## config.mk

```make
export PLATFORM = ihp-sg13g2
export DESIGN_NAME = coord_entry_flat
export DESIGN_NICKNAME = d
export VERILOG_FILES = /design/src/rtl/coord_entry_pkg.sv /design/src/rtl/coord_entry_if.sv /design/src/rtl/coord_entry_press_edge.sv /design/src/rtl/coord_entry.sv /design/src/flat_wrapper.sv
export SDC_FILE = /design/constraint.sdc
export NUM_CORES = 1
export LEC_CHECK = 0
export ABC_AREA = 1
export ABC_CLOCK_PERIOD_IN_PS = 1400
export BUFFER_PORTS_ARGS = -buffer_cell sg13g2_buf_2
export CAP_MARGIN = 20
export CORE_MARGIN = 22
export CORE_UTILIZATION = 24
export CTS_CLUSTER_DIAMETER = 60
export DETAILED_ROUTE_END_ITERATION = 8
export GPL_TIMING_DRIVEN = 0
export PLACE_DENSITY = 0.43
export SYNTH_ARGS = -nofsm -noshare
export SYNTH_HDL_FRONTEND = slang
export SYNTH_HIERARCHICAL = 1
export SYNTH_SLANG_ARGS = --single-unit
export TNS_END_PERCENT = 100
```

## constraint.sdc

```tcl
create_clock -name clk -period 1.4 [get_ports clk]
set_input_delay 0.07 -clock clk [delete_from_list [all_inputs] [get_ports clk]]
set_output_delay 0.07 -clock clk [all_outputs]
set_load 0.05 [all_outputs]
```

## src/rtl/coord_entry_pkg.sv

```systemverilog
// Shared constants, state encoding and BCD arithmetic for the coordinate entry front end.
package coord_entry_pkg;

    typedef enum logic [2:0] {
        ST_X_TENS = 3'd0,
        ST_X_ONES = 3'd1,
        ST_Y_TENS = 3'd2,
        ST_Y_ONES = 3'd3,
        ST_HOLD   = 3'd4
    } state_t;

    localparam logic [3:0]  DIGIT_MAX     = 4'd9;
    localparam int unsigned DEF_MAX_COORD = 31;
    localparam int unsigned DEF_COORD_W   = 5;

    // Two BCD digits to binary; 99 fits the 7-bit result.
    function automatic logic [6:0] bcd2bin(input logic [3:0] tens, input logic [3:0] ones);
        return 7'(tens) * 7'd10 + 7'(ones);
    endfunction

endpackage

```

## src/rtl/coord_entry_if.sv

```systemverilog
// Valid/ready coordinate handoff from the entry front end to the position/attack logic.
interface coord_entry_if
    import coord_entry_pkg::*;
#(
    parameter int unsigned COORD_W = DEF_COORD_W
);
    logic               coord_valid;
    logic               coord_ready;
    logic [COORD_W-1:0] x_out;
    logic [COORD_W-1:0] y_out;

    modport master (output coord_valid, output x_out, output y_out, input coord_ready);
    modport slave  (input coord_valid, input x_out, input y_out, output coord_ready);
endinterface

```

## src/rtl/coord_entry_press_edge.sv

```systemverilog
// Registered rising-edge detector for a push button, qualified by a global enable.
module coord_entry_press_edge (
    input  logic clk,
    input  logic en,
    input  logic lvl,
    output logic press
);
    logic lvl_q;

    // Level is tracked even while disabled so re-enabling never fakes an edge.
    always_ff @(posedge clk) begin
        lvl_q <= lvl;
    end

    assign press = en & lvl & ~lvl_q;
endmodule

```

## src/rtl/coord_entry.sv

```systemverilog
// Four-digit BCD coordinate entry with range check and valid/ready handoff.
module coord_entry
    import coord_entry_pkg::*;
#(
    parameter int unsigned COORD_W   = DEF_COORD_W,
    parameter int unsigned MAX_COORD = DEF_MAX_COORD
) (
    input  logic                clk,
    input  logic                rst,
    input  logic                en,
    input  logic [3:0]          digit_in,
    input  logic                enter,
    input  logic                back,
    coord_entry_if.master       coord,
    output logic [2:0]          phase,
    output logic                err
);
    localparam logic [6:0] MAXV = 7'(MAX_COORD);

    state_t             state, state_n;
    logic [3:0]         xt, xt_n, yt, yt_n;
    logic [COORD_W-1:0] xo, xo_n, yo, yo_n;
    logic               valid, valid_n, err_n;
    logic [6:0]         x_val, y_val;
    logic               enter_p, back_p;

    coord_entry_press_edge u_enter (.clk(clk), .en(en), .lvl(enter), .press(enter_p));
    coord_entry_press_edge u_back  (.clk(clk), .en(en), .lvl(back),  .press(back_p));

    always_ff @(posedge clk) begin
        if (rst) begin
            state <= ST_X_TENS;
            xt    <= '0;
            yt    <= '0;
            xo    <= '0;
            yo    <= '0;
            valid <= 1'b0;
            err   <= 1'b0;
        end else begin
            state <= state_n;
            xt    <= xt_n;
            yt    <= yt_n;
            xo    <= xo_n;
            yo    <= yo_n;
            valid <= valid_n;
            err   <= err_n;
        end
    end

    always_comb begin
        state_n = state;
        xt_n    = xt;
        yt_n    = yt;
        xo_n    = xo;
        yo_n    = yo;
        valid_n = valid;
        err_n   = err;
        x_val   = bcd2bin(xt, digit_in);
        y_val   = bcd2bin(yt, digit_in);

        if (state == ST_HOLD) begin
            // Handshake completes regardless of en; buttons are ignored here.
            if (valid && coord.coord_ready) begin
                valid_n = 1'b0;
                state_n = ST_X_TENS;
                xt_n    = '0;
                yt_n    = '0;
            end
        end else if (back_p) begin
            state_n = ST_X_TENS;
            xt_n    = '0;
            yt_n    = '0;
        end else if (enter_p) begin
            if (digit_in > DIGIT_MAX) begin
                err_n = 1'b1;
            end else begin
                err_n = 1'b0;
                case (state)
                    ST_X_TENS: begin
                        xt_n    = digit_in;
                        state_n = ST_X_ONES;
                    end
                    ST_X_ONES: begin
                        if (x_val > MAXV) begin
                            err_n   = 1'b1;
                            xt_n    = '0;
                            state_n = ST_X_TENS;
                        end else begin
                            xo_n    = x_val[COORD_W-1:0];
                            state_n = ST_Y_TENS;
                        end
                    end
                    ST_Y_TENS: begin
                        yt_n    = digit_in;
                        state_n = ST_Y_ONES;
                    end
                    ST_Y_ONES: begin
                        if (y_val > MAXV) begin
                            err_n   = 1'b1;
                            yt_n    = '0;
                            state_n = ST_Y_TENS;
                        end else begin
                            yo_n    = y_val[COORD_W-1:0];
                            valid_n = 1'b1;
                            state_n = ST_HOLD;
                        end
                    end
                    default: ;
                endcase
            end
        end
    end

    assign coord.coord_valid = valid;
    assign coord.x_out       = xo;
    assign coord.y_out       = yo;
    assign phase             = 3'(state);
endmodule

```

## src/flat_wrapper.sv

```systemverilog
// flat-port wrapper written by rule: the top's interface ports become plain ports
module coord_entry_flat import coord_entry_pkg::*;
#(
    parameter int unsigned COORD_W   = DEF_COORD_W,
    parameter int unsigned MAX_COORD = DEF_MAX_COORD
)
  (clk, rst, en, digit_in, enter, back, phase, err, coord_coord_valid, coord_x_out, coord_y_out, coord_coord_ready);
  coord_entry_if #(.COORD_W(COORD_W)) coord_i ();
  input  logic clk;
  input  logic rst;
  input  logic en;
  input  logic [3:0] digit_in;
  input  logic enter;
  input  logic back;
  output logic [2:0] phase;
  output logic err;
  output wire logic [$bits(coord_i.coord_valid)-1:0] coord_coord_valid;
  output wire logic [$bits(coord_i.x_out)-1:0] coord_x_out;
  output wire logic [$bits(coord_i.y_out)-1:0] coord_y_out;
  input wire logic [$bits(coord_i.coord_ready)-1:0] coord_coord_ready;
  assign coord_coord_valid = coord_i.coord_valid;
  assign coord_x_out = coord_i.x_out;
  assign coord_y_out = coord_i.y_out;
  assign coord_i.coord_ready = coord_coord_ready;
  coord_entry #(.COORD_W(COORD_W), .MAX_COORD(MAX_COORD)) u_core (.clk(clk), .rst(rst), .en(en), .digit_in(digit_in), .enter(enter), .back(back), .coord(coord_i), .phase(phase), .err(err));
endmodule
```

==> results.md, run 1 <==
* Wire length on Metal3 at 2.59 mm
* Placer Congestion at roughly 0.46
* Crit-path max FO at 7
* H-tree depth at 2
* 1st-pass router iterations at 4
* Sequential area share after synthesis at about two fifths
* Post-route design area at about 3800 um2
* Largest net degree at the start of global routing at 9
* Crit end category: flop
* CTS root buffer: buf_4
* Nets at between 300 and 400
* Worst vdd ir at around 3.9 mV
* Tap cell count at 0
* DRC at 0
* Commonest cells after routing, fill and taps aside: nand2_1 (38), nor2_1 (36), buf_1 (32)
* FILL cells at ~850
* Yosys warns at 6
* I/O pin count at 25
* Die area at around 24000 um2
* Cell area after placement at between 3000 and 4000 um2
* RSZ-0062 raised after global routing: true
* Synth-to-Final Area Change at 28.3%
* Largest family of logic cells by synthesized area: simple AND/OR/NAND/NOR gates
* Final ANT Viol Nets at 0
* Maximum clock frequency at 751 MHz
* CP required at about 1500 ps
* WL Metal4 at about 100 um
* Worst-Skew Late Latency at roughly 200 ps
* Core ar. at between 10000 and 15000 um2
* Unique cell type count in the Yosys netlist at 26
* Pwr/cell area at about 410 nW/um2
* Slew Viols, Final at 0
* Netlist Area Pre-Place at slightly below 3000 um2
* Setup Skew at approximately 8.0 ps
* Crit Path Class: input pin to flop
* Final HPWL DP at between 4 and 5 mm
* Ant. Diodes at 0
* Simple-gate portion of the synthesized area at about two fifths
* Reg clk slew, reported paths at approximately 50 ps
* Fin. Hold Viols at 0
* Grt ovf at 0
* Die Span Y at around 150 um
* Number of global-route vias before repair at about 1500
* Clock sink count at 25
* Commonest non-fill, non-tap cell in the layout: nand2_1
* Max-fanout violation count at 0
* Arrival @ worst endpoint at between 1000 and 1500 ps
* Final std cells w/o fill at about 310
* Post-synthesis register bit count at 25
* Finish-stage setup viols at 0
* Max cap viols at 0
* Via Count at 1602
* Area of the multi-input gates at approximately 1600 um2
* Initial Util at 24.3%
* LEAKAGE at about 530 nW
* Xor/xnor share of the synthesized area at ~6%
* First-pass GRT wire length at 9.06 mm
* DR WL/cell at 19.6 um
* Rows at 29
* Mapped Avg Cell Area at roughly 13 um2
* Mux cell area share after synthesis at 0%
* Min-delay worst type: input pin to flop
* Startpoint types: input pin
* Worst rel slew slack at roughly nine tenths
* Port bufs at 23
* Post-synthesis compound-gate area fraction at under 10%
* DRT iter0 DRCs at 61
* Maximum buffer depth of the clock tree at 2
* Final min period at roughly 1300 ps
* Vias/cell at approximately 5
* Global-route usage over all layers at roughly 3.4%
* Antenna violations before repair at 0
* CTS tree: done
* Worst-Margin Slew at between 200 and 300 ps
* Status: completed
* Proportion of layout cells with a drive suffix above 1 at about a quarter
* DP Cell Count at 272
* Main flop type after synthesis: dfrbpq_1
* Die Span X at 155 um
* Register area at roughly 1200 um2
* Cells after Synth at between 200 and 250
* Metal2 wire length at 3.39 mm
* Total CTS buffers at 5
* Period utilisation layout at a little over nine tenths
* WL final at 6.09 mm
## sequential cells by signal, indices dropped and copies added, names as in the netlist
| signal | cells |
|---|---|
| u_core/coord.x_out | 5 |
| u_core/coord.y_out | 5 |
| u_core/xt | 4 |
| u_core/yt | 4 |
| u_core/phase | 3 |
| u_core/coord.coord_valid | 1 |
| u_core/err | 1 |
| u_core/u_back/lvl_q | 1 |
| u_core/u_enter/lvl_q | 1 |
## cell usage after synthesis, types with 4 or more instances
cell type  instances  area share (%)
nor3_1             7             2.2
buf_1              4            0.99
nand2_1           40             9.9
o21ai_1            9             2.8
xor2_1             6             3.0
nand2_2            6             2.2
nand2b_1          13             4.0
xnor2_1            6             3.0
a21oi_1           10             3.1
nor2_1            40             9.9
inv_1             11             2.0
nand3_1           22             6.8
dfrbpq_1          25              42
## logic make-up after synthesis
family / after synthesis
other: 3
and+or+nand+nor: 142
xor gates and xnor gates: 12
buffers and inverters: 20
DFF: 25
AOI/OAI and AO/OA: 21
## worst max-delay path, stage by stage
cell,delay (ps)
dlygate4sd3_1,350
buf_2,70
nand2_1,60
nor2b_2,80
and2_1,130
o21ai_1,90
nor2b_2,110
buf_1,100
nand3_1,90
buf_4,110
nor2_1,80
nor3_2,50
## cell type report
type | count | share of cell area [%]
multi-input combinational | 175 | 42.6
clock inverter | 3 | 0.433
clock buffer | 5 | 1.92
timing repair buffer | 59 | 14.1
inverter | 15 | 2.45
buffer | 4 | 0.818
sequential | 25 | 32.9
tie | 25 | 4.81
## stage by stage
step	utilization, %	power (mW)	TNS [ps]	hold WS (ps)	worst slack (ps)
after floorplan	-	1.17	0	102	70.5
final	31.2	1.56	0	20.0	69.1
after global routing	31.2	1.64	-366	0.865	-53.5
after global placement	27.3	1.22	0	168	11.0
after detailed placement	27.6	1.22	-194	171	-55.0
after CTS	28.6	1.55	0	3.22	3.95
## power by group
group / total (mW) / internal (mW) / switching, mW
Combinational: 0.234 / 0.100 / 0.134
Sequential: 1.01 / 0.995 / 0.0181
Clock: 0.317 / 0.139 / 0.177
Total: 1.56 / 1.23 / 0.329
## metal layers
metal   track usage, %  share of wire [%]
Metal4               0                1.7
Metal3            5.42                 43
Metal2            8.54                 56
Metal5               0                  0
## path summary, 6_finish.rpt
path | start | end | slack (ps) | cells past startpoint
max | enter | u_core/coord.y_out[2]$_SDFFE_PP0P_ | 70 | 12
min reg2reg | u_core/coord.y_out[1]$_SDFFE_PP0P_ | u_core/coord.y_out[1]$_SDFFE_PP0P_ | 310 | 2
min | rst | u_core/coord.y_out[3]$_SDFFE_PP0P_ | 20 | 2
max reg2reg | u_core/xt[0]$_SDFFE_PP0P_ | u_core/xt[3]$_SDFFE_PP0P_ | 80 | 12
## timing repair
action,CTS,global route
hold endpoints to repair,2,0
setup buffers,0,30
hold buffers,2,0
gates resized for setup,4,18
endpoints found under the setup margin,6,19
pin swaps,0,13
(Power assumes the default switching activity.)
==> run 2: changes to the inputs <==
- ABC_CLOCK_PERIOD_IN_PS: 1400 -> 1650
- clock period: 1.4 -> 1.65 ns (I/O delays scaled with it)
==> results.md, run 2 (same netlist as run 1, synthesis figures left out) <==
* Tap cell count at 0
* Max cap viols at 0
* Reg clk slew, reported paths at about 50 ps
* Finish-stage setup viols at 0
* Postcts setup bufs at 0
* Port bufs at 23
* NetSw at roughly 0.27 mW
* Sw Share at ~21%
* Synth-to-Final Area Change at 17.7%
* Crit-path max FO at 8
* I/O pin count at 25
* Pwr/cell area at between 300 and 400 nW/um2
* Die Span X at between 150 and 200 um
* Int Power at between 1 and 1.5 mW
* Maximum buffer depth of the clock tree at 2
* DRT iter0 DRCs at 52
* Placer Congestion at about 0.46
* Global-route usage over all layers at approximately 3.4%
* Fin util at approximately 29%
* Rows at 29
* Nets at 291
* CTS tree: done
* Max-fanout violation count at 0
* WL final at around 5.7 mm
* CTS Hold Bufs at 2
* Place WS at 195 ps
* Clock sink count at 25
* CTS resizes at 0
* FILL cells at ~860
* 1st-pass router iterations at 4
* Total CTS buffers at 5
* Arrival @ worst endpoint at ~1500 ps
* LEAKAGE at 546 nW
* Grt ovf at 0
* CP required at 1740 ps
* Worst-Skew Late Latency at around 200 ps
* Metal2 wire length at ~3.1 mm
* Core ar. at roughly 12000 um2
* WL Metal4 at 19 um
* Worst rel slew slack at around 88%
* Worst-Margin Slew at 289 ps
* DR WL/cell at just over 20 um
* Slew Viols, Final at 0
* Proportion of layout cells with a drive suffix above 1 at a little under a fifth
* Crit end category: flop
* Hold slack at 22.6 ps
* Min-delay worst type: input pin to flop
* Die area at 23900 um2
* Area of the multi-input gates at about 1600 um2
* Initial Util at between 20% and 30%
* Final min period at ~1400 ps
* First-pass GRT wire length at ~9.1 mm
* RSZ-0062 raised after global routing: false
* Clk pwr share at slightly above 20%
* Antenna violations before repair at 0
* Seq pwr share at 66.2%
* Ant. Diodes at 0
* Via Count at approximately 1500
* Fin. Hold Viols at 0
* Vias/cell at roughly 5.3
* Combinational power share at between 10% and 20%
* Largest net degree at the start of global routing at 9
* Status: completed
* Final HPWL DP at 4.46 mm
* Number of global-route vias before repair at 1526
* Setup TNS at 0 ps
* Worst vdd ir at slightly above 3 mV
* CTS root buffer: buf_4
* Setup Skew at roughly 7.5 ps
* Die Span Y at about 150 um
* Register area at 1220 um2
* Commonest cells after routing, fill and taps aside: nor2_1 (40), nand2_1 (40), dfrbpq_1 (25), tiehi (25), buf_2 (24)
* H-tree depth at 2
* Crit Path Class: input pin to flop
* Wire length on Metal3 at 2.53 mm
* Startpoint types: input pin
* Final worst slack at a little over 200 ps
* Total Power at 1.29 mW
* DRC at 0
* Period utilisation layout at just under 90%
* Final ANT Viol Nets at 0
* Maximum clock frequency at roughly 690 MHz
-- run 2: cell count changes in the layout (fill, tap and decap cells not counted), sizes merged --
cell  previous run  this run
buf             66        37
-- run 2: metrics by stage --
step | cell area (um2) | std cells
6_report | 3460 | 282
5_1_grt | 3460 | 282
4_1_cts | 3460 | 282
3_5_place_dp | 3340 | 272
3_3_place_gp | 3310 | 268
2_1_floorplan | 3100 | 245
-- run 2: layer usage --
layer	track usage (%)	vias to the layer above	share of wire, %
Metal2	8.61	656	55
Metal4	0	0	0.33
Metal5	0	-	0
Metal3	5.42	6	44
Metal1	-	820	-
-- run 2: path summary, 6_finish.rpt --
path | from | endpoint | slack [ps] | cells past startpoint
max | back | u_core/xt[2]$_SDFFE_PP0P_ | 210 | 11
min | rst | u_core/coord.y_out[3]$_SDFFE_PP0P_ | 20 | 2
max reg2reg | u_core/xt[0]$_SDFFE_PP0P_ | u_core/coord.x_out[4]$_SDFFE_PP0P_ | 210 | 12
min reg2reg | u_core/coord.y_out[2]$_SDFFE_PP0P_ | u_core/coord.y_out[2]$_SDFFE_PP0P_ | 310 | 2
-- run 2: power by group through the flow --
stage | logic [mW] | clock network (mW) | registers, mW
floorplan | 0.113 | 0 | 0.876
global placement | 0.165 | 0 | 0.869
detailed placement | 0.167 | 0 | 0.869
CTS | 0.170 | 0.285 | 0.856
global route | 0.190 | 0.316 | 0.857
finish | 0.169 | 0.268 | 0.857
-- run 2: final cells by class --
class | instances | area share, %
Tie cell | 25 | 5.25
Clock inverter | 3 | 0.472
Multi-Input combinational cell | 175 | 45.2
Clock buffer | 5 | 2.10
Sequential cell | 25 | 35.4
Timing Repair Buffer | 29 | 7.82
Inverter | 15 | 2.68
Buffer | 5 | 1.10
-- run 2: critical path, cell delays in order --
cell and delay, ps:
dlygate4sd3_1 360, buf_2 80, nand2_1 40, nor2b_2 50, nor2_2 130, buf_1 120
buf_1 160, nand3_1 220, and2_2 170, nor2_1 70, nor2_1 40
==> run 3: changes to the inputs <==
- PLACE_DENSITY: 0.43 -> 0.37
==> results.md, run 3 (same netlist as run 1, synthesis figures left out) <==
* Arrival @ worst endpoint at around 1500 ps
* I/O pin count at 25
* RSZ-0062 raised after global routing: false
* Clock sink count at 25
* Combinational power share at around an eighth
* Hold slack at between 20 and 30 ps
* Cell chain of the critical path: dlygate4sd3_1, buf_2, nand2_1, nor2b_2, nor2_2, inv_1, o21ai_1, nor2b_2, inv_4, a21oi_2, and2_2, nor2_1, nor2_1
* Die area at 23900 um2
* Crit end category: flop
* 1st-pass router iterations at 5
* Crit Path Class: input pin to flop
* Final ANT Viol Nets at 0
* NetSw at 0.264 mW
* Final min period at approximately 1400 ps
* Rows at 29
* Seq pwr share at 66.4%
* Fin util at approximately 29%
* Worst-Skew Late Latency at ~200 ps
* Port bufs at 23
* Via Count at about 1400
* DRT iter0 DRCs at 27
* Maximum clock frequency at ~700 MHz
* First-pass GRT wire length at 9.01 mm
* Place WS at around 220 ps
* Max-fanout violation count at 0
* Nets at between 200 and 300
* Maximum buffer depth of the clock tree at 2
* CP required at approximately 1700 ps
* Initial Util at between 20% and 30%
* Worst rel slew slack at about 87%
* Finish-stage setup viols at 0
* H-tree depth at 2
* Bufs and invs on worst path at 4
* Max incr delay on CP at ~340 ps
* Crit-path max FO at 5
* Grt ovf at 0
* Global-route usage over all layers at 3.36%
* Setup Skew at roughly 3.6 ps
* Total Power at around 1.3 mW
* DP Cell Count at 272
* Placer Congestion at ~0.48
* Setup TNS at 0 ps
* Pwr/cell area at approximately 370 nW/um2
* Total CTS buffers at 5
* Post-route design area at around 3500 um2
* Die Span Y at about 150 um
* Max cap viols at 0
* Period utilisation layout at between 80% and 90%
* Reg clk slew, reported paths at 50 ps
* Antenna violations before repair at 0
* Cell area after placement at about 3300 um2
* LEAKAGE at around 540 nW
* Status: completed
* Sw Share at about a fifth
* Startpoint types: input pin
* Kind of cell adding the most delay to the critical path: simple AND/OR/NAND/NOR gates
* Slew Viols, Final at 0
* Commonest cells after routing, fill and taps aside: nor2_1 (40), nand2_1 (40), buf_2 (25), dfrbpq_1 (25), tiehi (25)
* Tap cell count at 0
* Proportion of layout cells with a drive suffix above 1 at about a fifth
* Clk pwr share at between 20% and 30%
* CTS tree: done
* Synth-to-Final Area Change at 17.7%
* Vias/cell at 5.12
* Final worst slack at just over 200 ps
* Critical-path top delay cell: dlygate4sd3_1
* Number of global-route vias before repair at between 1500 and 2000
* CTS root buffer: buf_4
* Largest net degree at the start of global routing at 9
* Min-delay worst type: input pin to flop
* DRC at 0
* Final std cells w/o fill at 282
* Worst-Margin Slew at ~310 ps
* Int Power at around 1 mW
* WL final at between 5 and 6 mm
* Fin. Hold Viols at 0
* Final HPWL DP at about 4.5 mm
* DR WL/cell at just over 20 um
* Die Span X at approximately 150 um
* Core ar. at approximately 12000 um2
* Ant. Diodes at 0
* Worst vdd ir at about 2.8 mV
run 3: power groups by stage:
stage	clock (mW)	combinational, mW	sequential, mW
after global routing	0.306	0.190	0.857
after CTS	0.284	0.169	0.856
after floorplan	0	0.113	0.876
final	0.266	0.168	0.857
after global placement	0	0.166	0.869
after detailed placement	0	0.166	0.869
run 3: path summary, 6_finish.rpt:
kind | slack (ps) | start | cells after the start | to
min | 30 | rst | 2 | u_core/coord.y_out[3]$_SDFFE_PP0P_
max reg2reg | 230 | u_core/phase[2]$_SDFFE_PP0P_ | 11 | u_core/xt[3]$_SDFFE_PP0P_
min reg2reg | 310 | u_core/coord.y_out[1]$_SDFFE_PP0P_ | 2 | u_core/coord.y_out[1]$_SDFFE_PP0P_
max | 200 | back | 13 | u_core/xt[3]$_SDFFE_PP0P_
run 3: final cells by class:
type                            instances  area (um2)
Clock inverter                          3        16.3
Multi-Input combinational cell        175        1560
Buffer                                  5        38.1
Tie cell                               25         181
Sequential cell                        25        1220
Timing Repair Buffer                   29         272
Fill cell                             871        8640
Clock buffer                            5        72.6
Inverter                               15        92.5
run 3: metal layers:
metal | track usage (%) | wire length, um
Metal2 | 7.90 | 3050
Metal3 | 5.77 | 2660
Metal4 | 0 | 48
Metal5 | 0 | 0
run 3: worst register-to-register path, stage by stage, from the launching register on:
cell and delay [ps]:
dfrbpq_1 250, inv_2 50, nor3_2 130, nor2_2 110, inv_1 70, o21ai_1 100
nor2b_2 130, inv_4 60, a21oi_2 130, and2_2 160, nor2_1 40, nor2_1 60
run 3: what timing repair did:
action                     CTS  global route
hold buffers                 2             0
setup endpoints to repair    0             2
resized for setup            0             1
hold endpoints to repair     2             0
setup buffers                0             0
